### config.mk
export PLATFORM = ihp-sg13g2
export DESIGN_NAME = pc_ctrl
export DESIGN_NICKNAME = d
export VERILOG_FILES = /design/src/rtl/pc_ctrl_pkg.sv /design/src/rtl/pc_redirect_reg.sv /design/src/rtl/pc_ctrl.sv
export SDC_FILE = /design/constraint.sdc
export NUM_CORES = 1
export LEC_CHECK = 0
export ABC_AREA = 1
export ABC_CLOCK_PERIOD_IN_PS = 1900
export BUFFER_PORTS_ARGS = -buffer_cell sg13g2_buf_1
export CAP_MARGIN = 20
export CORE_ASPECT_RATIO = 0.7
export CORE_MARGIN = 18
export CORE_UTILIZATION = 54
export CTS_CLUSTER_SIZE = 4
export DETAILED_ROUTE_END_ITERATION = 8
export MAX_ROUTING_LAYER = Metal4
export PLACE_DENSITY = 0.95
export SETUP_SLACK_MARGIN = 0.02
export SLEW_MARGIN = 10
export SYNTH_ARGS = -nofsm -noshare
export SYNTH_HDL_FRONTEND = slang
export SYNTH_HIERARCHICAL = 1
export SYNTH_SLANG_ARGS = --single-unit
### constraint.sdc
create_clock -name clk -period 1.9 [get_ports clk]
set_input_delay 0.095 -clock clk [delete_from_list [all_inputs] [get_ports clk]]
set_output_delay 0.095 -clock clk [all_outputs]
set_load 0.02 [all_outputs]
### src/rtl/pc_ctrl_pkg.sv
// pc_ctrl_pkg: shared definitions for the fetch-side PC controller.
//   - pc_state_e     : controller FSM states
//   - RESET_VEC_DEF  : default PC loaded after reset
//   - TRAP_VEC_DEF   : default PC loaded on a misaligned redirect
//   - jalr_align()   : clears bit 0 of a JALR target
//   - is_misaligned(): flags a target whose low two bits are non-zero
package pc_ctrl_pkg;

  typedef enum logic [1:0] {
    ST_BOOT = 2'd0,
    ST_REQ  = 2'd1,
    ST_WAIT = 2'd2,
    ST_HOLD = 2'd3
  } pc_state_e;

  localparam logic [31:0] RESET_VEC_DEF = 32'h0000_0000;
  localparam logic [31:0] TRAP_VEC_DEF  = 32'h0000_0100;

  function automatic logic [31:0] jalr_align(input logic [31:0] target);
    return target & 32'hFFFF_FFFE;
  endfunction

  function automatic logic is_misaligned(input logic [1:0] lsbs);
    return lsbs != 2'b00;
  endfunction

endpackage

### src/rtl/pc_redirect_reg.sv
// pc_redirect_reg: holds a redirect that arrived while a fetch was still
// outstanding and merges it with any redirect presented in the current cycle.
// Ports:
//   clk, rst        : clock, asynchronous active-low reset
//   jalr, br_taken  : redirect pulses (jalr wins)
//   jalr_target     : JALR target (bit 0 cleared here)
//   pc_imm          : branch/JAL target
//   capture         : store a current-cycle redirect into the pending slot
//   clear           : drop the pending redirect (has priority over capture)
//   redir_now       : a redirect is presented this cycle
//   redir_any       : a redirect is presented this cycle or is pending
//   redir_tgt       : merged target, current-cycle redirect over pending one
module pc_redirect_reg
  import pc_ctrl_pkg::*;
(
  input  logic        clk,
  input  logic        rst,
  input  logic        jalr,
  input  logic        br_taken,
  input  logic [31:0] jalr_target,
  input  logic [31:0] pc_imm,
  input  logic        capture,
  input  logic        clear,
  output logic        redir_now,
  output logic        redir_any,
  output logic [31:0] redir_tgt
);

  logic        pend_valid;
  logic [31:0] pend_tgt;
  logic [31:0] now_tgt;

  // Current-cycle target selection and merge with the pending slot.
  always_comb begin
    redir_now = jalr | br_taken;
    now_tgt   = jalr ? jalr_align(jalr_target) : pc_imm;
    redir_any = redir_now | pend_valid;
    if (redir_now) begin
      redir_tgt = now_tgt;
    end else begin
      redir_tgt = pend_tgt;
    end
  end

  // Pending slot: a later capture simply overwrites an earlier one.
  always_ff @(posedge clk or negedge rst) begin
    if (!rst) begin
      pend_valid <= 1'b0;
      pend_tgt   <= 32'h0000_0000;
    end else if (clear) begin
      pend_valid <= 1'b0;
      pend_tgt   <= 32'h0000_0000;
    end else if (capture && redir_now) begin
      pend_valid <= 1'b1;
      pend_tgt   <= now_tgt;
    end else begin
      pend_valid <= pend_valid;
      pend_tgt   <= pend_tgt;
    end
  end

endmodule

### src/rtl/pc_ctrl.sv
// pc_ctrl: fetch-side PC controller. Sequences instruction fetches, hands
// fetched instructions to decode, and steers the PC register on sequential
// advance, branch/JAL, JALR and misaligned-target traps.
// Ports:
//   clk, rst     : clock, asynchronous active-low reset
//   pc           : current PC register value
//   pc_add4      : sequential next PC
//   pc_imm       : branch/JAL target
//   br_taken     : branch/JAL taken pulse
//   jalr         : JALR taken pulse
//   jalr_target  : rs1+imm for JALR
//   stall        : decode backpressure (level)
//   imem_ack     : fetch complete
//   pc_en        : PC register load enable
//   pc_tmp       : value for the PC register
//   imem_req     : fetch request at address pc
//   if_valid     : fetched instruction valid for decode
//   misalign     : misaligned redirect target trapped this cycle
// Outputs are decoded from state and inputs in the same cycle because the
// ack/redirect responses must land in the cycle they occur; all outputs are
// forced to their reset values combinationally while rst is low so an
// outstanding request drops without waiting for a clock.
module pc_ctrl
  import pc_ctrl_pkg::*;
#(
  parameter logic [31:0] RESET_VEC = RESET_VEC_DEF,
  parameter logic [31:0] TRAP_VEC  = TRAP_VEC_DEF
) (
  input  logic        clk,
  input  logic        rst,
  input  logic [31:0] pc,
  input  logic [31:0] pc_add4,
  input  logic [31:0] pc_imm,
  input  logic        br_taken,
  input  logic        jalr,
  input  logic [31:0] jalr_target,
  input  logic        stall,
  input  logic        imem_ack,
  output logic        pc_en,
  output logic [31:0] pc_tmp,
  output logic        imem_req,
  output logic        if_valid,
  output logic        misalign
);

  pc_state_e   state;
  pc_state_e   state_nxt;
  logic        capture;
  logic        clear;
  logic        apply;
  logic        redir_now;
  logic        redir_any;
  logic [31:0] redir_tgt;

  pc_redirect_reg u_redirect (
    .clk         (clk),
    .rst         (rst),
    .jalr        (jalr),
    .br_taken    (br_taken),
    .jalr_target (jalr_target),
    .pc_imm      (pc_imm),
    .capture     (capture),
    .clear       (clear),
    .redir_now   (redir_now),
    .redir_any   (redir_any),
    .redir_tgt   (redir_tgt)
  );

  // Output decode and next-state logic.
  always_comb begin
    pc_en     = 1'b0;
    pc_tmp    = pc;
    imem_req  = 1'b0;
    if_valid  = 1'b0;
    misalign  = 1'b0;
    capture   = 1'b0;
    clear     = 1'b0;
    apply     = 1'b0;
    state_nxt = state;

    if (!rst) begin
      pc_tmp    = RESET_VEC;
      state_nxt = ST_BOOT;
    end else begin
      case (state)
        ST_BOOT: begin
          // Redirects are not captured here: the boot load always wins.
          pc_en     = 1'b1;
          pc_tmp    = RESET_VEC;
          state_nxt = ST_REQ;
        end
        ST_REQ, ST_WAIT: begin
          imem_req = 1'b1;
          if (imem_ack) begin
            clear     = 1'b1;
            state_nxt = ST_REQ;
            if (redir_any) begin
              // Fetched instruction is on the wrong path: drop it.
              apply = 1'b1;
            end else if (!stall) begin
              if_valid = 1'b1;
              pc_en    = 1'b1;
              pc_tmp   = pc_add4;
            end else begin
              if_valid  = 1'b1;
              state_nxt = ST_HOLD;
            end
          end else begin
            capture   = 1'b1;
            state_nxt = ST_WAIT;
          end
        end
        ST_HOLD: begin
          if (redir_now) begin
            apply     = 1'b1;
            state_nxt = ST_REQ;
          end else if (!stall) begin
            if_valid  = 1'b1;
            pc_en     = 1'b1;
            pc_tmp    = pc_add4;
            state_nxt = ST_REQ;
          end else begin
            if_valid  = 1'b1;
            state_nxt = ST_HOLD;
          end
        end
        default: begin
          state_nxt = ST_BOOT;
        end
      endcase

      // Redirect load; a target that is not word aligned traps instead.
      if (apply) begin
        pc_en = 1'b1;
        if (is_misaligned(redir_tgt[1:0])) begin
          pc_tmp   = TRAP_VEC;
          misalign = 1'b1;
        end else begin
          pc_tmp = redir_tgt;
        end
      end else begin
        misalign = 1'b0;
      end
    end
  end

  // State register.
  always_ff @(posedge clk or negedge rst) begin
    if (!rst) begin
      state <= ST_BOOT;
    end else begin
      state <= state_nxt;
    end
  end

endmodule

-- Word level (Yosys, flattened, before mapping)
Index checks and enable logic that the tools add are counted.
- bits in registers: 35
- input bits: 134
- output and inout port bits: 36
- equal/unequal tests: 3
- muxes and demuxes: 48
- bitwise operators: 2
- reduce and logical (&&, ||, !) cells: 5
- operator list (operator ; number):
    $mux 32 ; 11
    $pmux 32 s3 ; 1
    $mux 1 ; 27
    $mux 2 ; 5
    $pmux 2 s3 ; 1
    $eq 2x2->1 const B ; 2
    $pmux 1 s2 ; 2
    $reduce_bool 2->1 ; 2
    $pmux 1 s3 ; 1
    $eq 2x1->1 const B ; 1
    $logic_not 2->1 ; 1
    $or 1x1->1 ; 2
    $reduce_or 2->1 ; 1
    $logic_and 1x1->1 ; 1

-- Logic depth before layout (Yosys ltp)
Gate-level depths: netlist (run 1).
- depth after elaboration: 8
- mapped depth: 13

-- Cells and area by module
Netlist (run 1), hierarchy kept.
- by module, submodules not included (module ; times used ; cells each ; area an instance (um^2)):
    pc_redirect_reg ; 1 ; 352 ; 4013.5
    pc_ctrl ; 1 ; 194 ; 2047.5

-- Least setup slack after synthesis (run 1)
Ideal clock, no wire load.
- path type: in2out
- start point: input port jalr
- end point: output port pc_tmp[20]
- data arrival time: 1.170 ns
- setup slack: 0.635 ns
- cell stages on the path: 12
- cells stage by stage: buf_4 nor2_2 buf_1 nand2_1 inv_1 nand2_2 nor2_1 nand2_2 nand2_2 buf_8 nand3_1 a21oi_1
- cells in the longest elaborated chain, start to end: 8
- RTL lines (item ; RTL line ; source):
    start: declaration ; pc_ctrl.sv:35 ; input logic jalr,
    $or 1x1->1 * ; pc_redirect_reg.sv:35 ; redir_now = jalr | br_taken;
    $or 1x1->1 * ; pc_redirect_reg.sv:37 ; redir_any = redir_now | pend_valid;
    via redir_any ; pc_ctrl.sv:52 ; logic redir_any;
    $mux 1 ; pc_ctrl.sv:97 ; if (redir_any) begin
    $mux 1 ; pc_ctrl.sv:94 ; if (imem_ack) begin
    $pmux 1 s2 ; pc_ctrl.sv:85 ; case (state)
    $mux 1 ; pc_ctrl.sv:81 ; if (!rst) begin
    $mux 32 * ; pc_ctrl.sv:133 ; if (apply) begin
    $mux 32 * ; pc_ctrl.sv:81 ;
    end: declaration ; pc_ctrl.sv:40 ; output logic [31:0] pc_tmp,
The timed path passes the listed nets; every way through them passes the cells marked *. The select of a mux whose other input is x is not followed.

-- Final worst setup path (run 1)
- start point: input port jalr
- end point: output port pc_tmp[19]
- RTL lines (item ; RTL line ; source):
    $mux 32 / $or 1x1->1 (equally long branches) ; pc_redirect_reg.sv:36, pc_redirect_reg.sv:35 ;
    $mux 32 * ; pc_redirect_reg.sv:38 ; if (redir_now) begin
    via redir_tgt[1] ; pc_ctrl.sv:53 ; logic [31:0] redir_tgt;
    $reduce_bool 2->1 * ; pc_ctrl_pkg.sv:24 ; return lsbs != 2'b00;
    $mux 32 * ; pc_ctrl.sv:135 ; if (is_misaligned(redir_tgt[1:0])) begin
    $mux 32 * ; pc_ctrl.sv:133 ;
    $mux 32 * ; pc_ctrl.sv:81 ;
Marked as above.

==> reports/results.tsv, run 1 <==
stage	metric	value	unit
status	status	finished clean	
cts	clkSinkCount	35	
sta	setup_tns	0	ns
detailed_routing	routedWlPerCell	24.09	um
detailed_routing	dr_wl_metal3	8.379	mm
power_and_ir_drop	clkPwrFrac	0.174	
sta	worstMarginPinSlew	0.5057	ns
worst_setup_path	cp_num_buf_inv	4	
sta	setup_viol	0	
power_and_ir_drop	p_comb_frac	0.282	
global_routing	grt_overflow	0	
sta	fin_crit_sh	0.9060	
power_and_ir_drop	p_sw_frac	0.2865	
sta	fanout_violations	0	
worst_setup_path	cp.required	1.80	ns
power_and_ir_drop	p_leak	252.7	nW
power_and_ir_drop	power.density	290.0	nW/um2
place	io_buffers	168	
die	rows	23	
power_and_ir_drop	pwr-share-seq	0.545	
final_layout	final_nets	886	
place	dpl_cell_area	7299	um2
final_layout	instances_no_fill	755	
sta	finalHoldViolCount	0	
logic_synthesis	yosys.area.top_type	dfrbpq_1	
detailed_routing	ant_nets	0	
sta	final_max_slew_viol_count	0	
die	die-area	20270	um2
job	cap_violations	0	
detailed_routing	routed_wl	18.19	mm
sta	fin_crit	1.721	ns
final_layout	n_fill_cell	593	
detailed_routing	drc	0	
sta	slew_headroom	0.7983	
logic_synthesis	ys_types	22	
final_layout	layout-drive-gt1-share	0.04636	
logic_synthesis	postSynthAreaPerCell	11.10	um2
cts	clockBufferDepth	2	
worst_setup_path	max_stage_delay	0.43	ns
min_path	hold_class	primary input to register	
detailed_routing	drt_iter0_drc	347	
detailed_routing	drt-pass1-iter-count	5	
detailed_routing	top_layer_used	Metal4	
logic_synthesis	synth.area.top_cells	dfrbpq_1 (28%), nand2_1 (25%), nand3_1 (10%)	
cts	clkLatencyLatePin	0.22	ns
detailed_routing	via_count	4477	
logic_synthesis	ys_seq_area_frac	0.2829	
worst_setup_path	arrival	1.63	ns
sta	skew	0.003527	ns
power_and_ir_drop	p_int	1.543	mW
cts	clk_pin_slew	0.04	ns
detailed_routing	route.metal4.wl	1.039	mm
sta	rsz0062_at_grt	no	
die	start_util	0.5523	
logic_synthesis	syn_inst	546	
logic_synthesis	synth_fp_nets	680	
final_layout	area_growth	23.02	%
global_routing	grt_pass1_wl	28.18	mm
die	nWellTaps	0	
die	die_w	162.6	um
cts	h-tree-depth	3	
logic_synthesis	ys_seq_elements	35	
global_routing	grt_start_max_net_pins	9	
worst_setup_path	crit_fanout	8	
power_and_ir_drop	irDropWorstVdd	9842	uV
worst_setup_path	cp-start-kind	primary input	
detailed_routing	drt-metal2-wl	8.768	mm
die	dieHeight	124.6	um
worst_setup_path	cp_common_cell	buf_1	
global_routing	antenna_found_initial	0	
final_layout	final_area	7457	um2
cts	cts_hold_buf	0	
place	dp_hpwl	15.51	mm
logic_synthesis	yosysTopAreaCellShare	0.2829	
place	dp_cells	741	
die	core_area	10980	um2
logic_synthesis	netlist_area	6062	um2
cts	cts-root-buf	buf_4	
detailed_routing	routed_via_density	5.930	
worst_setup_path	end_kind	output port	
die	ios	170	
worst_setup_path	path_cells	buf_1 -> buf_1 -> o21ai_1 -> nand2_1 -> nand2_1 -> nor3_2 -> buf_8 -> a22oi_1 -> a21oi_1 -> buf_1	
power_and_ir_drop	power_switching	0.6195	mW
global_routing	grt_usage	0.1663	
worst_setup_path	crit_family	buffers and inverters	
cts	cts_tree	built	
place	globalplace.congestion	0.7657	
worst_setup_path	critical-path-slowest-cell	nor3_2	
worst_setup_path	critical_path_class	primary input to output port	
cts	cts_setup_buffers	0	
cts	cts.repair.resized	0	
sta	max_freq	580.9	MHz
final_layout	n_antenna_cell	0	
global_routing	grt_pass1_vias	4325	
cts	cts_buffers	9	
logic_synthesis	yosys_warnings	4	
-- state kept, by name, summed over array words and instances, names as in the netlist --
signal / cells
state: 2
u_redirect/pend_valid: 1
u_redirect/pend_tgt: 32
-- synth_stat cells --
library cell and n:
dfrbpq_1 35, o21ai_1 33, buf_1 24, a21oi_2 1, inv_2 2, nand2_2 8
and2_1 1, nand2_1 208, inv_4 1, nand3_1 67, nor2_2 5, a21oi_1 60
nor3_1 2, nand2b_1 1, a22oi_1 26, buf_2 3, buf_8 14, nor2_1 6
nor2b_1 1, inv_1 44, buf_4 2, nor3_2 2
-- power groups by stage --
stage          Combinational [mW]  Sequential (mW)  Clock, mW
2_1_floorplan               0.405             1.18          0
3_3_place_gp                0.565             1.18          0
3_5_place_dp                0.596             1.19          0
4_1_cts                     0.599             1.18      0.373
5_1_grt                     0.671             1.18      0.407
6_report                    0.609             1.18      0.375
-- worst min-delay path: stages --
cell and delay, ns:
buf_1 0.06, nand2_1 0.05, a21oi_1 0.06
-- metal layers --
metal / track usage / vias to the layer above
Metal5: - / -
Metal4: 0.0008959 / 0
Metal3: 0.1918 / 198
Metal2: 0.2988 / 2055
Metal1: - / 2224
-- placed cells by master (no fill, tap or decap), types with 2 or more instances in the layout --
| cell | n |
|---|---|
| nand3_1 | 67 |
| nand2_2 | 8 |
| a21oi_1 | 60 |
| buf_8 | 4 |
| o21ai_1 | 33 |
| inv_1 | 49 |
| buf_2 | 3 |
| nor3_2 | 2 |
| nand2_1 | 208 |
| nor2_1 | 6 |
| inv_2 | 2 |
| buf_1 | 231 |
| dfrbpq_1 | 35 |
| a22oi_1 | 26 |
| nor3_1 | 2 |
| nor2_2 | 5 |
| buf_4 | 9 |
-- per-stage QoR --
stage / hold WS (ns) / util / setup WS [ns] / total power, mW
floorplan: 0.1920 / - / 0.6346 / 1.584
global placement: 0.2828 / 0.6651 / 0.3038 / 1.750
detailed placement: 0.2867 / 0.6651 / 0.2228 / 1.785
CTS: 0.06913 / 0.6795 / 0.2175 / 2.150
global route: 0.06707 / 0.6795 / 0.06246 / 2.262
finish: 0.07996 / 0.6795 / 0.1785 / 2.163
-- worst paths after layout --
path,from,slack (ns),cells after the start,end
hold reg to reg,u_redirect/pend_tgt[10],0.30,2,u_redirect/pend_tgt[10]
min in group asynchronous,rst,0.30,2,u_redirect/pend_tgt[27]
max in group asynchronous,rst,1.03,4,u_redirect/pend_tgt[17]
setup reg to reg,state[1],0.43,10,u_redirect/pend_tgt[0]
setup / recovery,jalr,0.18,10,pc_tmp[19]
hold / removal,stall,0.08,3,state[1]
-- cell type report --
class,instances,area (um2),share of cell area
inverter,47,264.9,0.03552
multi-input combinational,421,3522,0.4723
clock buffer,9,130.6,0.01752
timing repair buffer,238,1798,0.2411
sequential,35,1715,0.2299
clock inverter,5,27.22,0.003650
-- kinds of logic (layout without fill, tap and decap cells) --
family / count (synthesis) / in the layout / share of synthesized area
and+or+nand+nor: 301 / 301 / 0.3928
AOI/OAI and AO/OA: 120 / 120 / 0.1881
buffers and inverters: 90 / 299 / 0.1362
DFF: 35 / 35 / 0.2829
No activity file was read; power rests on OpenSTA's default activity.
==> inputs of run 2 (changes only) <==
CORE_MARGIN = 22   (was 18)
==> run 2 against run 1 <==
Via count increased by 0.56%. Critical path depth rose by 2. Final cell count stayed put. Non-clock buffer count did not move.
==> reports/results.tsv, run 2 (synthesis gave the netlist of run 1 again) <==
stage	metric	value	unit
status	status	finished clean	
sta	worstMarginPinSlew	0.3300	ns
die	core_area	10980	um2
die	rows	23	
detailed_routing	drt-pass1-iter-count	5	
sta	max_freq	578.9	MHz
worst_setup_path	arrival	1.63	ns
final_layout	mostFrequentLayoutCell	buf_1	
worst_setup_path	max_stage_delay	0.20	ns
place	io_buffers	168	
min_path	hold_class	primary input to register	
place	place_ws	0.2360	ns
worst_setup_path	path_cells	inv_1 -> nand2_1 -> inv_1 -> nand2_2 -> nor2_1 -> nand2_2 -> nand2_2 -> buf_1 -> buf_1 -> nand3_1 -> a21oi_1 -> buf_1	
detailed_routing	routed_via_density	5.963	
final_layout	n_antenna_cell	0	
place	dp_cells	741	
global_routing	grt_overflow	0	
cts	clkLatencyLatePin	0.23	ns
sta	setup_viol	0	
worst_setup_path	crit_family	buffers and inverters	
cts	cts_setup_buffers	0	
sta	rsz0062_at_grt	no	
place	globalplace.congestion	0.7872	
global_routing	grt_start_max_net_pins	9	
place	dp_hpwl	16.30	mm
worst_setup_path	end_kind	output port	
sta	finalHoldViolCount	0	
cts	cts_buffers	9	
global_routing	grt_pass1_vias	4345	
final_layout	final_area	7390	um2
detailed_routing	routedWlPerCell	25.07	um
worst_setup_path	cp-start-kind	register	
detailed_routing	drc	0	
worst_setup_path	critical-path-slowest-cell	buf_1	
global_routing	antenna_found_initial	0	
detailed_routing	ant_nets	0	
final_layout	n_fill_cell	584	
final_layout	largest_register	u_redirect/pend_tgt	
worst_setup_path	cp_num_buf_inv	5	
cts	cts-root-buf	buf_4	
sta	fanout_violations	0	
die	die-area	22630	um2
detailed_routing	via_count	4502	
final_layout	instances_no_fill	755	
final_layout	layout-drive-gt1-share	0.03974	
final_layout	final_nets	886	
power_and_ir_drop	p_leak	258.0	nW
global_routing	grt_pass1_wl	28.98	mm
worst_setup_path	crit_fanout	8	
final_layout	post-route-util	0.6733	
cts	h-tree-depth	3	
sta	skew	0.003227	ns
worst_setup_path	cp.required	1.80	ns
die	nWellTaps	0	
final_layout	largest_reg_flops	32	
cts	cts_hold_buf	0	
sta	slew_headroom	0.8684	
sta	fin_crit_sh	0.9091	
place	dpl_cell_area	7232	um2
die	dieHeight	132.6	um
cts	clk_pin_slew	0.04	ns
final_layout	final_cell_mix	buf_1 (236), nand2_1 (208), nand3_1 (67)	
cts	clkSinkCount	35	
sta	setup_tns	0	ns
power_and_ir_drop	power.density	289.9	nW/um2
worst_setup_path	critical_path_class	register to output port	
sta	final_max_slew_viol_count	0	
sta	fin_crit	1.727	ns
power_and_ir_drop	irDropWorstVdd	5245	uV
cts	cts_tree	built	
sta	setup_slack	0.1727	ns
job	cap_violations	0	
detailed_routing	routed_wl	18.93	mm
cts	clockBufferDepth	2	
cts	cts.repair.resized	0	
die	die_w	170.6	um
global_routing	grt_usage	0.1545	
die	ios	170	
final_layout	top_regs	u_redirect/pend_tgt x32, state x2, u_redirect/pend_valid x1	
detailed_routing	drt_iter0_drc	427	
die	start_util	0.5523	
final_layout	area_growth	21.91	%
## run 2: changes by cell type in the layout (fill, tap and decap cells not counted)
cell,change
buf_1,+5
buf_2,-1
buf_8,-4
## run 2: layer usage
layer	vias up	GRT usage	part of all wire	wire length [um]
Metal4	0	0.005021	0.073	1377
Metal5	-	-	0	0
Metal1	2226	-	-	-
Metal2	2000	0.2764	0.47	8919
Metal3	276	0.1759	0.46	8632
## run 2: final cells by class
type,instances,area [um2],area share
timing repair buffer,238,1731,0.2342
clock inverter,5,27.22,0.003683
multi-input combinational,421,3522,0.4766
inverter,47,264.9,0.03585
clock buffer,9,130.6,0.01768
sequential,35,1715,0.2320
## run 2: final timing paths
check	slack (ns)	depth (start not counted)	startpoint	end
min in group asynchronous	0.32	2	rst	u_redirect/pend_tgt[25]
hold reg to reg	0.30	2	u_redirect/pend_tgt[14]	u_redirect/pend_tgt[14]
setup / recovery	0.17	12	u_redirect/pend_valid	pc_tmp[17]
hold / removal	0.07	3	stall	state[1]
setup reg to reg	0.30	11	state[1]	u_redirect/pend_tgt[19]
max in group asynchronous	0.95	5	rst	u_redirect/pend_tgt[11]
## run 2: per-stage QoR
stage,hold slack (ns),power [mW]
floorplan,0.1920,1.584
global placement,0.2827,1.739
detailed placement,0.2871,1.773
CTS,0.05462,2.135
global route,0.04665,2.242
finish,0.06706,2.142
## run 2: where the power goes
| group | internal (mW) | switching (mW) |
|---|---|---|
| clock network | 0.181 | 0.188 |
| logic | 0.209 | 0.384 |
| registers | 1.14 | 0.0378 |
## run 2: worst register-to-register path: stages, from the launching register on
cell and delay [ns]:
dfrbpq_1 0.19, nand2_2 0.07, inv_2 0.04, nor2_2 0.11
nand2_1 0.15, nor2_1 0.13, inv_1 0.07, nor3_2 0.19
buf_1 0.20, buf_1 0.20, nand2_1 0.08, nand2_1 0.05
==> inputs of run 3 (changes only) <==
ABC_AREA = default   (was 1)
==> run 3 against run 2 <==
Die area is 1.9% lower. Maximum frequency is 4.2% lower. Non-clock buffer count fell by 3. Flip-flop and latch count unchanged. Power up 10%. Clock-buffer cell count unchanged. Setup slack got worse by 0.075 ns. Global-route usage rose by 0.51 points. Largest power group unchanged. Highest routed layer unchanged.
==> reports/results.tsv, run 3 <==
stage	metric	value	unit
logic_synthesis	netlist_area	5899	um2
die	rows	22	
worst_setup_path	arrival	1.71	ns
global_routing	grt_overflow	0	
min_path	hold_end	u_redirect/pend_tgt[0]	
sta	setup_viol	0	
worst_setup_path	cp.required	1.80	ns
worst_setup_path	ff2ff_path_depth	9	
logic_synthesis	yosys.area.top_type	dfrbpq_1	
worst_setup_path	max_stage_delay	0.25	ns
sta	skew	0.003415	ns
final_layout	largest_reg_flops	32	
global_routing	grt_pass1_vias	4209	
place	io_buffers	168	
logic_synthesis	yosys.area_share.simple	0.3378	
global_routing	grt_pass1_wl	29.17	mm
global_routing	antenna_found_initial	0	
global_routing	grt_usage	0.1596	
logic_synthesis	synth_comb_area_leader	simple AND/OR/NAND/NOR gates	
power_and_ir_drop	power.density	319.8	nW/um2
detailed_routing	ant_nets	0	
worst_setup_path	critical_path_class	register to output port	
power_and_ir_drop	irDropWorstVdd	10250	uV
worst_setup_path	cp-start-kind	register	
sta	slew_headroom	0.8282	
sta	final_max_slew_viol_count	0	
final_layout	area_growth	24.98	%
logic_synthesis	synth.area.top_cells	dfrbpq_1 (29%), o21ai_1 (11%), a21oi_1 (9.8%)	
cts	cts-root-buf	buf_4	
logic_synthesis	synth_commonest_cells	o21ai_1 (71), a21oi_1 (64), nand2_1 (60), nor2b_1 (36)	
final_layout	n_antenna_cell	0	
logic_synthesis	postSynthAreaPerCell	12.47	um2
global_routing	grt_start_max_net_pins	9	
cts	clkLatencyLatePin	0.23	ns
detailed_routing	via_count	4417	
die	start_util	0.5684	
die	ios	170	
detailed_routing	drc	0	
final_layout	final_area	7372	um2
logic_synthesis	ys_types	27	
worst_setup_path	critical-path-slowest-cell	and2_1	
detailed_routing	routed_via_density	6.496	
job	cap_violations	0	
final_layout	final_nets	811	
die	dieHeight	131.4	um
die	die-area	22200	um2
cts	cts_buffers	9	
logic_synthesis	syn_inst	473	
die	core_area	10380	um2
worst_setup_path	cp_common_cell	buf_1	
worst_setup_path	r2r-start	state[1]	
power_and_ir_drop	power.total	2.357	mW
sta	fanout_violations	0	
final_layout	largest_register	u_redirect/pend_tgt	
min_path	hp-start	pc_imm[0]	
sta	setup_tns	0	ns
min_path	worstHoldPathCells	3	
worst_setup_path	reg2reg_to	u_redirect/pend_tgt[6]	
cts	h-tree-depth	3	
die	die_w	168.9	um
worst_setup_path	path_cells	buf_1 -> nor2_1 -> a21oi_1 -> and2_1 -> buf_1 -> a221oi_1 -> a21oi_1 -> buf_1	
cts	clk_pin_slew	0.04	ns
logic_synthesis	synth_compound_area_frac	0.2922	
min_path	hold_class	primary input to register	
logic_synthesis	synth_xor_xnor_area_share	0	
cts	cts_hold_buf	0	
final_layout	post-route-util	0.7103	
logic_synthesis	yosysTopAreaCellShare	0.2907	
detailed_routing	drt-pass1-iter-count	5	
final_layout	layout-drive-gt1-share	0.03382	
detailed_routing	routedWlPerCell	28.53	um
sta	whs	0.06988	ns
final_layout	mostFrequentLayoutCell	buf_1	
cts	cts_tree	built	
final_layout	final_cell_mix	buf_1 (230), o21ai_1 (71), a21oi_1 (64)	
worst_setup_path	end_kind	output port	
sta	fin_crit_sh	0.9487	
final_layout	top_regs	u_redirect/pend_tgt x32, state x2, u_redirect/pend_valid x1	
logic_synthesis	ys_seq_area_frac	0.2907	
power_and_ir_drop	p_leak	228.9	nW
cts	clkSinkCount	35	
sta	max_freq	554.8	MHz
status	status	finished clean	
detailed_routing	routed_wl	19.40	mm
logic_synthesis	ys.flop_type	dfrbpq_1	
detailed_routing	drt_iter0_drc	470	
logic_synthesis	ys_seq_elements	35	
logic_synthesis	yosysMostFrequentCell	o21ai_1	
place	globalplace.congestion	0.7640	
worst_setup_path	crit_fanout	7	
sta	fin_crit	1.802	ns
worst_setup_path	reg2reg_slack	0.27	ns
place	dpl_cell_area	7187	um2
sta	rsz0062_at_grt	no	
sta	finalHoldViolCount	0	
place	dp_hpwl	16.49	mm
logic_synthesis	yosys_warnings	4	
sta	worstMarginPinSlew	0.4308	ns
logic_synthesis	synth_fp_nets	607	
cts	clockBufferDepth	2	
die	nWellTaps	0	
logic_synthesis	synth_mux_area_frac	0	
run 3: per-layer routing:
metal   global-route usage  routed length (um)  vias to the layer above
Metal3              0.1775                8532                      275
Metal2              0.2942                9462                     2039
Metal4            0.001824                1404                        0
Metal5                   -                   0                        -
Metal1                   -                   -                     2103
run 3: how the worst max path moves through the flow:
| stage | from | end | slack [ns] | cells after the start |
|---|---|---|---|---|
| detailed placement | jalr | pc_tmp[22] | 0.12 | 10 |
| finish | state[0] | pc_tmp[20] | 0.1 | 8 |
| global placement | jalr | pc_tmp[13] | 0.29 | 11 |
| global route | u_redirect/pend_valid | pc_tmp[9] | 0.007 | 9 |
| CTS | u_redirect/pend_valid | pc_tmp[22] | 0.06 | 9 |
| floorplan | jalr | pc_tmp[12] | 0.44 | 9 |
run 3: cell type report:
class / count / area (um2)
timing repair buffer: 235 / 1729
inverter: 8 / 43.55
multi-input combinational: 388 / 3727
sequential: 35 / 1715
clock inverter: 5 / 27.22
clock buffer: 9 / 130.6
fill: 527 / 3006
run 3: kinds of logic (layout without fill, tap and decap cells):
family,Yosys count,after routing
flops,35,35
compound gates,171,171
buf+inv,50,257
simple gates,217,217
run 3: repair_timing:
item | CTS | global route
endpoints found under the setup margin | 0 | 19
setup buffers | 0 | 2
resized for setup | 0 | 3
run 3: report_power, final:
group | internal (mW) | switching, mW
Clock | 0.181 | 0.189
Combinational | 0.313 | 0.439
Sequential | 1.19 | 0.0493
run 3: critical path, delay by kind of cell (launching register included):
kind | cells | cell delay [ns]
buf+inv | 3 | 0.52
flops | 1 | 0.24
simple gates | 2 | 0.34
compound gates | 3 | 0.35
run 3: stage by stage:
stage / worst slack (ns) / cells
after floorplan: 0.4367 / 473
after global placement: 0.2854 / 664
after detailed placement: 0.1196 / 664
after CTS: 0.05739 / 678
after global routing: 0.007472 / 680
final: 0.09756 / 680
